**src/rtl/spart_receiver.sv**
```systemverilog
// spart_receiver: receive half of the SPART. It deserialises 8N1 frames on rxd,
// holds the last good byte and flags data-available, framing error and overrun.
//
// Ports:
//   clk           system clock, rising edge
//   rst           synchronous active-high reset
//   baud_r_enable one-clk tick, OVERSAMPLE per bit period
//   data_r_enable one-clk pulse when the processor reads the buffer
//   rxd           asynchronous serial input, idles high
//   rx_data       last correctly framed byte
//   rda           receive data available
//   framing_err   sticky, last frame had a zero stop bit
//   overrun       sticky, good frame arrived while rda was still set
module spart_receiver #(
    parameter int OVERSAMPLE = 16,
    parameter int DATA_BITS  = 8
) (
    input  logic                 clk,
    input  logic                 rst,
    input  logic                 baud_r_enable,
    input  logic                 data_r_enable,
    input  logic                 rxd,
    output logic [DATA_BITS-1:0] rx_data,
    output logic                 rda,
    output logic                 framing_err,
    output logic                 overrun
);

    localparam int TW = $clog2(OVERSAMPLE);
    localparam int BW = (DATA_BITS > 1) ? $clog2(DATA_BITS) : 1;

    localparam logic [TW-1:0] HALF_M1  = TW'(OVERSAMPLE / 2 - 1);
    localparam logic [TW-1:0] FULL_M1  = TW'(OVERSAMPLE - 1);
    localparam logic [BW-1:0] LAST_BIT = BW'(DATA_BITS - 1);

    typedef enum logic [1:0] {
        IDLE,
        START,
        DATA,
        STOP
    } state_e;

    state_e               state_q, state_d;
    logic [TW-1:0]        tick_q, tick_d;
    logic [BW-1:0]        bit_q, bit_d;
    logic [DATA_BITS-1:0] shift_q, shift_d;
    logic [DATA_BITS-1:0] rx_data_q, rx_data_d;
    logic                 rda_q, rda_d;
    logic                 fe_q, fe_d;
    logic                 ov_q, ov_d;
    logic                 rxd_m_q, rxd_s_q;

    always_ff @(posedge clk) begin
        if (rst) begin
            state_q   <= IDLE;
            tick_q    <= '0;
            bit_q     <= '0;
            shift_q   <= '0;
            rx_data_q <= '0;
            rda_q     <= 1'b0;
            fe_q      <= 1'b0;
            ov_q      <= 1'b0;
            rxd_m_q   <= 1'b1;
            rxd_s_q   <= 1'b1;
        end else begin
            state_q   <= state_d;
            tick_q    <= tick_d;
            bit_q     <= bit_d;
            shift_q   <= shift_d;
            rx_data_q <= rx_data_d;
            rda_q     <= rda_d;
            fe_q      <= fe_d;
            ov_q      <= ov_d;
            rxd_m_q   <= rxd;
            rxd_s_q   <= rxd_m_q;
        end
    end

    always_comb begin
        state_d   = state_q;
        tick_d    = tick_q;
        bit_d     = bit_q;
        shift_d   = shift_q;
        rx_data_d = rx_data_q;
        // A read clears the flags; frame completion below may override.
        rda_d     = rda_q & ~data_r_enable;
        fe_d      = fe_q & ~data_r_enable;
        ov_d      = ov_q & ~data_r_enable;

        if (baud_r_enable) begin
            unique case (state_q)
                IDLE: begin
                    if (!rxd_s_q) begin
                        state_d = START;
                        tick_d  = '0;
                    end
                end
                START: begin
                    if (tick_q == HALF_M1) begin
                        tick_d = '0;
                        bit_d  = '0;
                        // Line back high at mid start bit: false start.
                        state_d = rxd_s_q ? IDLE : DATA;
                    end else begin
                        tick_d = tick_q + 1'b1;
                    end
                end
                DATA: begin
                    if (tick_q == FULL_M1) begin
                        tick_d  = '0;
                        // LSB first: new bit enters the MSB.
                        shift_d = DATA_BITS'({rxd_s_q, shift_q} >> 1);
                        if (bit_q == LAST_BIT) begin
                            state_d = STOP;
                        end else begin
                            bit_d = bit_q + 1'b1;
                        end
                    end else begin
                        tick_d = tick_q + 1'b1;
                    end
                end
                STOP: begin
                    if (tick_q == FULL_M1) begin
                        tick_d  = '0;
                        state_d = IDLE;
                        if (rxd_s_q) begin
                            rx_data_d = shift_q;
                            rda_d     = 1'b1;
                            if (rda_q && !data_r_enable) begin
                                ov_d = 1'b1;
                            end
                        end else begin
                            fe_d = 1'b1;
                        end
                    end else begin
                        tick_d = tick_q + 1'b1;
                    end
                end
                default: begin
                    state_d = IDLE;
                end
            endcase
        end
    end

    assign rx_data     = rx_data_q;
    assign rda         = rda_q;
    assign framing_err = fe_q;
    assign overrun     = ov_q;

endmodule

```
**config.mk**
```make
export PLATFORM = ihp-sg13g2
export DESIGN_NAME = spart_receiver
export DESIGN_NICKNAME = d
export VERILOG_FILES = /design/src/rtl/spart_receiver.sv
export SDC_FILE = /design/constraint.sdc
export NUM_CORES = 1
export LEC_CHECK = 0
export BUFFER_PORTS_ARGS = -buffer_cell sg13g2_buf_2
export CELL_PAD_IN_SITES_DETAIL_PLACEMENT = 0
export CELL_PAD_IN_SITES_GLOBAL_PLACEMENT = 2
export CORE_ASPECT_RATIO = 0.6
export CORE_MARGIN = 22
export CORE_UTILIZATION = 39
export DETAILED_ROUTE_END_ITERATION = 10
export PLACE_DENSITY = 0.82
export SLEW_MARGIN = 10
export SYNTH_ARGS = -nofsm -noshare
export SYNTH_HDL_FRONTEND = slang
export SYNTH_SLANG_ARGS = --single-unit
```
**constraint.sdc**
```tcl
create_clock -name clk -period 1.4 [get_ports clk]
set_input_delay 0.28 -clock clk [delete_from_list [all_inputs] [get_ports clk]]
set_output_delay 0.28 -clock clk [all_outputs]
set_load 0.01 [all_outputs]
```
# == Word level (Yosys, flattened, before mapping) ==
# Cells that the tools add are included.
# op_classes
n_bitwise,4
n_reduce_logical,10
n_eq_ne,12
n_mux,28
n_addsub,2
# op_table
op,n
$mux 1,13
$mux 2,6
$mux 4,3
$ne 2x2->1 const B,6
$pmux 4 s3,1
$mux 3,3
$pmux 2 s4,1
$pmux 3 s2,1
$reduce_and 6->1,1
$reduce_and 5->1,1
$add 4x1->4 const B,1
$eq 2x2->1 const B,2
$eq 4x3->1 const B,1
$eq 4x4->1 const B,1
$reduce_and 4->1,1
$add 3x1->3 const B,1
$and 1x1->1,3
$eq 3x3->1 const B,1
$reduce_and 3->1,1
$eq 2x1->1 const B,1
$logic_not 2->1,1
$reduce_and 2->1,1
$reduce_bool 2->1,1
$reduce_or 2->1,1
3 further kinds,3
# totals
in_bits,5
register_bits,30
word_cells,66
out_inout_bits,11

# == Depth between registers and ports, before layout ==
# Gate-level depths: netlist (run 1).
# depth
ltp_word,7
depth_mapped,6

# == Worst setup path after synthesis (run 1) ==
# Ideal clock, no wire load.
# synth_path
kind,input -> register
from,input baud_r_enable
to,register bit_q[1]
setup_slack_ns,0.337
setup_time_ns,0.138
required_ns,1.262
stages,5
arrival_ns,0.925
path_cell_list,nand4_1 > buf_4 > nor3_2 > nand2_2 > a221oi_1
# synth_between
elab_chain_len,1
# synth_lines
item,line_no,source
from (decl),20,"input logic baud_r_enable,"
$reduce_and 5->1 (no line),--,
to (signal assigned),68,bit_q <= bit_d;
to (decl),45,"logic [BW-1:0] bit_q, bit_d;"
# No other way between the ends.
# A chain may end at the register's enable or synchronous reset.

# == Worst setup path after layout (run 1) ==
# layout_path
from,register tick_q[1]
to,register shift_q[4]
# layout_between
elab_chain_len,2
# layout_lines
item,line_no,source
from (decl),44,"logic [TW-1:0] tick_q, tick_d;"
from (signal assigned),67,tick_q <= tick_d;
$eq 4x4->1,109,if (tick_q == FULL_M1) begin
$reduce_and 3->1 (no line),--,
to (signal assigned),69,shift_q <= shift_d;
to (decl),46,"logic [DATA_BITS-1:0] shift_q, shift_d;"
# No other way between the ends.

==> flow_summary.ini, run 1 <==
[run_status]
status = finished, final reports clean

[synth]
synth_cells = 149
ys_top_cells_by_area = dfrbpq_1 (57%), nand2_1 (7.9%), a21oi_1 (7.8%)
avgSynthCellArea_sq_um = 17.2
synth_warnings = 1
synth.top_cell.area_share = 0.572
yosysTopAreaCell = dfrbpq_1
synthDistinctLibCells = 29
syn_area_sq_um = 2570
ys_ff_latch = 30
seq_area_frac_synth = 0.572

[drt]
drcViolationCount = 0
drt_iter0_markers = 45
drt.antenna.violating_nets = 0
dr_wl_metal3_microns = 2030
postRouteWirelength_microns = 4160
dr_total_vias = 1098
wire_per_inst_microns = 20.1
route.metal4.wl_microns = 42
metal2Wirelength_microns = 2090
drtPass1Iterations = 4
viasPerCell = 5.30

[placement]
numPortBuffers = 15
place_ws_ns = 0.0800
hpwl_microns = 3210
routabilityCongestion = 0.470

[sta]
min_period_over_period = 0.843
finalHoldViolCount = 0
rsz0062_at_grt = false
clock_skew_ns = 0.00357
slew_headroom = 0.932
drv_fanout = 0
finalSetupViolations = 0
period_minus_slack_ns = 1.18
tns_ns = 0
fmax_mhz = 847
slew_violations = 0
tightest_slew_ns = 0.169
layout_setup_ws_ns = 0.219

[floorplan]
die_area_sq_um = 15900
coreArea_sq_um = 6330
die_y_microns = 107
num_tap_cells = 0
num_io_pins = 16
initial_utilization = 0.406
die_width_microns = 149
placementRows = 16

[setup_path]
rrSetupSlack_ns = 0.22
endpoint = shift_q[4]
end_kind = flop
cp-start-kind = flop
criticalPathCategory = reg -> reg
critical_path.max_fanout = 7
crit_arrival_ns = 1.26
setup.worst_path.start = tick_q[1]
critical_path_depth = 6
r2r_cells = 6
critPathTopFamily = simple AND/OR/NAND/NOR gates
crit_required_ns = 1.48
path_buf_inv = 2
r2r_end = shift_q[4]
cp_cell_sequence = nand4_1 -> buf_1 -> nor3_2 -> buf_2 -> nand2_1 -> a21oi_1
cp_slowest_cell = dfrbpq_1
rr_startpoint = tick_q[1]
critPathMaxStageDelay_ns = 0.24

[clock_network]
cts_hold_buffers = 0
cts-htree-levels = 3
cts-resized-gates = 0
cts_buffer_depth = 2
clkLatencyLatePin_ns = 0.21
cts_tree = done
cts.clk_slew.worst_paths_ns = 0.04
postCtsSetupBuffers = 0
cts_buffers = 9
cts_num_sinks = 30
cts-root-buf = buf_4

[global_route]
grt_max_degree = 9
grt_usage = 0.0408
grt_antenna_before_repair = 0
overflow = 0
grt_pass1_wl_microns = 7070
grt_pass1_vias = 1215

[layout]
drive_gt1_frac = 0.159
syn2layout_area_growth_pct = 19.0
antenna_cells = 0
final_nets = 212
fillers = 396

[power_and_ir_drop]
powerDensity_nw_per_um2 = 535
max-vdd-ir-drop_v = 0.00874
total_leakage_power_nw = 210

[hold_path]
worstHoldPathType = in -> reg

[job]
cap_violations = 0
-- how the worst min path moves through the flow --
stage / from / end / cells past startpoint
2_1_floorplan: rxd_m_q / rxd_s_q / 1
3_3_place_gp: rxd_m_q / rxd_s_q / 1
3_5_place_dp: rxd_m_q / rxd_s_q / 1
4_1_cts: data_r_enable / overrun / 2
5_1_grt: data_r_enable / overrun / 2
6_report: data_r_enable / overrun / 2
-- placed cells by master, fill, tap and decap left out --
master,count
a22oi_1,3
nor2b_1,4
nor3_2,3
nand2_2,2
nor4_1,1
a21oi_2,1
a221oi_1,4
inv_1,7
o21ai_1,2
and3_1,1
nor2_1,9
buf_2,17
a21oi_1,22
buf_1,8
buf_4,9
tiehi,30
dfrbpq_1,30
nor3_1,3
or2_1,4
and2_1,1
and4_1,1
nand3_1,4
nand2_1,28
or3_2,1
nand2b_1,8
nand4_1,1
mux2_1,1
a21o_1,2
-- cell families after synthesis --
logic type | Yosys count | share of synthesized area
AOI/OAI and AO/OA | 34 | 0.136
buffers and inverters | 12 | 0.0403
DFF | 30 | 0.572
muxes | 1 | 0.00707
other | 1 | 0.00283
and+or+nand+nor | 71 | 0.242
-- Yosys cell counts --
master    instances
or2_1             4
or3_2             1
and3_1            1
a21o_1            2
buf_8             1
buf_4             1
nand2_1          28
and4_1            1
nor3_2            3
nor3_1            3
nand2_2           2
nor4_1            1
a21oi_1          22
mux2_1            1
buf_1             4
nand4_1           1
a221oi_1          4
a21oi_2           1
nand3_1           4
nand2b_1          8
tiehi             1
nor2b_1           4
dfrbpq_1         30
o21ai_1           2
a22oi_1           3
and2_1            1
buf_2             1
inv_1             5
nor2_1            9
-- layer usage --
layer,share of wire,up-vias,track usage
Metal1,-,614,-
Metal3,0.49,10,0.0684
Metal2,0.50,474,0.0990
Metal5,0,-,0
Metal4,0.010,0,0
-- power breakdown --
group	total, mW	internal, mW	switching (mW)
combinational	0.0360	0.0109	0.0251
clock	0.436	0.239	0.198
sequential	1.16	1.16	0.00313
-- flip-flops by register name (all words and copies together), names as in the netlist --
register	flops
rxd_s_q	1
overrun	1
bit_q	3
rxd_m_q	1
rda	1
tick_q	4
framing_err	1
rx_data	8
shift_q	8
state_q	2
-- final cells by class --
| cell class | instances | area (sq um) | area share |
|---|---|---|---|
| Sequential cell | 30 | 1470 | 0.481 |
| Multi-Input combinational cell | 106 | 987 | 0.323 |
| Tie cell | 30 | 218 | 0.0713 |
| Timing Repair Buffer | 25 | 212 | 0.0695 |
| Clock buffer | 9 | 131 | 0.0428 |
| Inverter | 5 | 27.2 | 0.00891 |
| Clock inverter | 2 | 10.9 | 0.00356 |
-- stage by stage --
stage	instance area, sq um	util	std cells	total power, mW	hold WS, ns
6_report	3060	0.483	207	1.63	0.197
5_1_grt	3060	0.483	207	1.69	0.177
4_1_cts	3060	0.483	207	1.65	0.189
3_5_place_dp	2910	0.460	196	1.21	0.274
3_3_place_gp	2910	0.460	196	1.21	0.269
2_1_floorplan	2780	-	178	1.20	0.266
No activity file was read; power rests on OpenSTA's default activity.
==> run 2, diff against run 1 <==
Settings changed: ABC_AREA set to 1, CORE_UTILIZATION 39 to 38, PLACE_DENSITY 0.82 to 0.83.
Clock period 1.4 ns to 1.2 ns, I/O delays scaled along.
==> flow_summary.ini, run 2 <==
[clock_network]
cts-htree-levels = 3
cts_buffers = 9
cts_num_sinks = 30
cts_buffer_depth = 2
cts-root-buf = buf_4
clkLatencyLatePin_ns = 0.21
cts.clk_slew.worst_paths_ns = 0.04
cts_hold_buffers = 0
cts_tree = done

[layout]
layout_common_cells = tiehi (30), dfrbpq_1 (29), a21oi_1 (26)
regArea_sq_um = 1470
fillers = 396
final_cell_area_sq_um = 3160
drive_gt1_frac = 0.138
syn2layout_area_growth_pct = 21.4
layout_commonest_cell = tiehi
final_nets = 237
fin_util = 0.490
multi_input_area_sq_um = 934
antenna_cells = 0

[power_and_ir_drop]
powerDensity_nw_per_um2 = 658
power.share.clock = 0.244
switchingPower_mw = 0.361
switching_share = 0.173
seqPwrFrac = 0.675
p_int_mw = 1.72
p_comb_frac = 0.081
max-vdd-ir-drop_v = 0.00453
total_leakage_power_nw = 215

[floorplan]
initial_utilization = 0.404
placementRows = 16
coreArea_sq_um = 6440
num_io_pins = 16
die_y_microns = 108
num_tap_cells = 0
die_width_microns = 151
die_area_sq_um = 16300

[hold_path]
worstHoldPathType = in -> reg
hold_depth = 2

[synth]
yosysTopAreaCell = dfrbpq_1
synth_cells = 167
synth.top_cell.area_share = 0.565
synth_compound_area_frac = 0.162
synthSimpleGateAreaFrac = 0.196
synthMuxAreaShare = 0
synth.most_common_cell = dfrbpq_1
ys_ff_latch = 30
synth_top_flop_cell = dfrbpq_1
avgSynthCellArea_sq_um = 15.6
ys_top_cells_by_area = dfrbpq_1 (56%), a21oi_1 (9.1%), o21ai_1 (6.6%)
seq_area_frac_synth = 0.565
syn_area_sq_um = 2600
synthDistinctLibCells = 21
synth_warnings = 1
synth_comb_area_leader = simple AND/OR/NAND/NOR gates
synth_xor_area_frac = 0
synthTopCellsByCount = dfrbpq_1 (30), a21oi_1 (26), nand2_1 (23)

[placement]
hpwl_microns = 3270
place_area_sq_um = 2980
routabilityCongestion = 0.480
numPortBuffers = 15

[sta]
finalHoldViolCount = 0
drv_fanout = 0
fmax_mhz = 892
slew_headroom = 0.931
finalSetupViolations = 0
period_minus_slack_ns = 1.12
clock_skew_ns = 0.00336
tightest_slew_ns = 0.173
min_period_over_period = 0.934
slew_violations = 0

[setup_path]
crit_required_ns = 1.28
critPathMaxStageDelay_ns = 0.21
crit_arrival_ns = 1.20
cp_slowest_cell = dfrbpq_2
r2r_cells = 6
cp_cell_sequence = nand2_2 -> nor3_2 -> nand3_1 -> buf_4 -> buf_1 -> a21oi_1
critical_path.max_fanout = 8
rrSetupSlack_ns = 0.08
end_kind = flop
cp-start-kind = flop
criticalPathCategory = reg -> reg

[global_route]
grt_pass1_vias = 1251
grt_antenna_before_repair = 0
overflow = 0
grt_usage = 0.0384
grt_max_degree = 9
grt_pass1_wl_microns = 7010

[job]
cap_violations = 0

[drt]
dr_total_vias = 1203
drt_iter0_markers = 30
drt.antenna.violating_nets = 0
drtPass1Iterations = 4
postRouteWirelength_microns = 4230
drcViolationCount = 0
wire_per_inst_microns = 18.2
viasPerCell = 5.19

[run_status]
status = finished, final reports clean
==> run 2: area by class of cell <==
type	count	area share
Sequential cell	30	0.466
Multi-Input combinational cell	109	0.296
Timing Repair Buffer	29	0.0827
Tie cell	30	0.0689
Inverter	23	0.0419
Clock buffer	9	0.0414
Clock inverter	2	0.00345
==> run 2: worst max-delay path: cells and delay by family, from the launching register on <==
family,cells,cell delay [ns]
AND/OR/NAND/NOR,3,0.46
buffers and inverters,2,0.24
flip-flops,1,0.21
AO/OA/AOI/OAI,1,0.09
==> run 2: cells by family after synthesis <==
family / count (synthesis)
AND/OR/NAND/NOR: 63
buffers and inverters: 27
flip-flops: 30
other: 1
AO/OA/AOI/OAI: 46
==> run 2: power groups by stage <==
stage	registers (mW)	logic, mW	clock network, mW
floorplan	1.41	0.125	0
global placement	1.42	0.161	0
detailed placement	1.42	0.163	0
CTS	1.40	0.164	0.528
global route	1.40	0.195	0.571
finish	1.40	0.169	0.507
==> run 2: layer usage <==
layer | vias to the layer above | GRT usage | wire [microns]
Metal3 | 15 | 0.0706 | 2090
Metal2 | 517 | 0.0839 | 2090
Metal5 | - | 0 | 0
Metal1 | 671 | - | -
Metal4 | 0 | 0 | 50
==> run 2: repair_timing <==
action,in CTS,in global routing
setup buffers,0,4
hold endpoints to repair,0,0
setup endpoints to repair,0,16
resized for setup,0,2
==> run 2: stage by stage <==
| stage | total power, mW | cells | setup WS [ns] | TNS (ns) | hold slack, ns |
|---|---|---|---|---|---|
| after floorplan | 1.54 | 196 | 0.178 | 0 | 0.253 |
| after global placement | 1.58 | 217 | 0.108 | 0 | 0.261 |
| after detailed placement | 1.58 | 217 | 0.0590 | 0 | 0.267 |
| after CTS | 2.09 | 228 | 0.0315 | 0 | 0.145 |
| after global routing | 2.17 | 232 | -0.0208 | -0.0483 | 0.143 |
| final | 2.08 | 232 | 0.0789 | 0 | 0.158 |
==> run 2: final timing paths <==
path / from / end
worst min register to register: rxd_m_q / rxd_s_q
worst max register to register: tick_q[0] / shift_q[5]
worst min-delay path: data_r_enable / overrun
worst max-delay path: tick_q[0] / shift_q[5]
==> run 3, diff against run 2 <==
Settings changed: ABC_AREA 1 to 0, CORE_UTILIZATION 38 to 39, PLACE_DENSITY 0.83 to 0.82.
==> flow_summary.ini, run 3 (synthesis results as in run 1) <==
[run_status]
status = finished, final reports clean

[global_route]
overflow = 0
metal2_usage = 0.0987
grt_usage = 0.0407
metal3_usage = 0.0682
metal4_usage = 0
grt_pass1_vias = 1184
grt_max_degree = 9
grt_pass1_wl_microns = 6980
grt_antenna_before_repair = 0
grt.busiest_layer = Metal2

[sta]
tns_ns = 0
slew_violations = 0
finalHoldViolCount = 0
rsz0062_at_grt = false
tightest_slew_ns = 0.188
period_minus_slack_ns = 1.06
clock_skew_ns = 0.00216
finalSetupViolations = 0
min_period_over_period = 0.880
drv_fanout = 0
fmax_mhz = 947
slew_headroom = 0.925

[placement]
hpwl_microns = 3120
numPortBuffers = 15
place_area_sq_um = 2950
routabilityCongestion = 0.469
dp_cells = 198

[floorplan]
initial_utilization = 0.406
die_width_microns = 149
placementRows = 16
die_area_sq_um = 15900
die_y_microns = 107
coreArea_sq_um = 6330
num_io_pins = 16
num_tap_cells = 0

[clock_network]
cts_tree = done
clkLatencyLatePin_ns = 0.22
cts.clk_slew.worst_paths_ns = 0.04
cts-htree-levels = 3
cts_hold_buffers = 0
cts_buffers = 9
cts_num_sinks = 30
cts_buffer_depth = 2
cts-root-buf = buf_4

[layout]
final_cell_area_sq_um = 3100
drive_gt1_frac = 0.171
layout_common_cells = tiehi (30), dfrbpq_1 (29), nand2_1 (28)
layout_commonest_cell = tiehi
fin_util = 0.490
syn2layout_area_growth_pct = 20.8
instances_no_fill = 210
antenna_cells = 0
final_nets = 215

[setup_path]
criticalPathCategory = reg -> reg
critPathTopFamily = simple AND/OR/NAND/NOR gates
cp-start-kind = flop
path_buf_inv = 2
cp_slowest_cell = dfrbpq_2
crit_required_ns = 1.29
critPathMaxStageDelay_ns = 0.22
end_kind = flop
crit_arrival_ns = 1.15
critical_path.max_fanout = 7
cp_cell_sequence = nand4_1 -> buf_4 -> nor3_2 -> buf_8 -> nand2_1 -> a21oi_1

[drt]
drt.antenna.violating_nets = 0
dr_total_vias = 1102
drtPass1Iterations = 4
drcViolationCount = 0
postRouteWirelength_microns = 4030
viasPerCell = 5.25
wire_per_inst_microns = 19.2
drt_iter0_markers = 25

[job]
cap_violations = 0

[power_and_ir_drop]
powerDensity_nw_per_um2 = 613
max-vdd-ir-drop_v = 0.00446
total_leakage_power_nw = 214
power_mw = 1.90

[hold_path]
worstHoldPathType = in -> reg
==> run 3: metrics by stage <==
step                setup WS (ns)  hold WS [ns]
finish                      0.145         0.149
global route               0.0256         0.121
CTS                        0.0804         0.138
detailed placement         0.0291         0.271
global placement           0.0296         0.268
floorplan                   0.177         0.266
==> run 3: final timing paths <==
check,start,slack [ns],to,cells past startpoint
min reg2reg,rxd_m_q,0.28,rxd_s_q,1
max reg2reg,tick_q[0],0.14,shift_q[4],6
max,tick_q[0],0.14,shift_q[4],6
min,data_r_enable,0.15,overrun,2
==> run 3: repair_timing <==
| action | in CTS | in global routing |
|---|---|---|
| resized for setup | 0 | 2 |
| hold endpoints to repair | 0 | 0 |
| setup buffers | 0 | 1 |
| endpoints found under the setup margin | 0 | 11 |
==> run 3: worst reg2reg max path: cells and delay by family (launching register included) <==
family                 cells  stage delay [ns]
AND/OR/NAND/NOR            3             0.37
AO/OA/AOI/OAI              1             0.08
flip-flops                 1             0.22
buffers and inverters      2             0.26
==> run 3: per-layer routing <==
layer	up-vias	wire, microns
Metal3	6	1910
Metal2	474	2080
Metal4	0	41
Metal1	622	-
Metal5	-	0
==> run 3: final cells by class <==
type                       instances  area [sq um]
inverter                           5          27.2
multi-input combinational        106           987
timing repair buffer              28           258
fill                             367          3230
clock inverter                     2          10.9
sequential                        30          1470
tie                               30           218
clock buffer                       9           131
==> run 3: report_power, final <==
| part | internal (mW) | switching [mW] |
|---|---|---|
| clock network | 0.278 | 0.227 |
| logic | 0.0128 | 0.0291 |
| registers | 1.35 | 0.00374 |
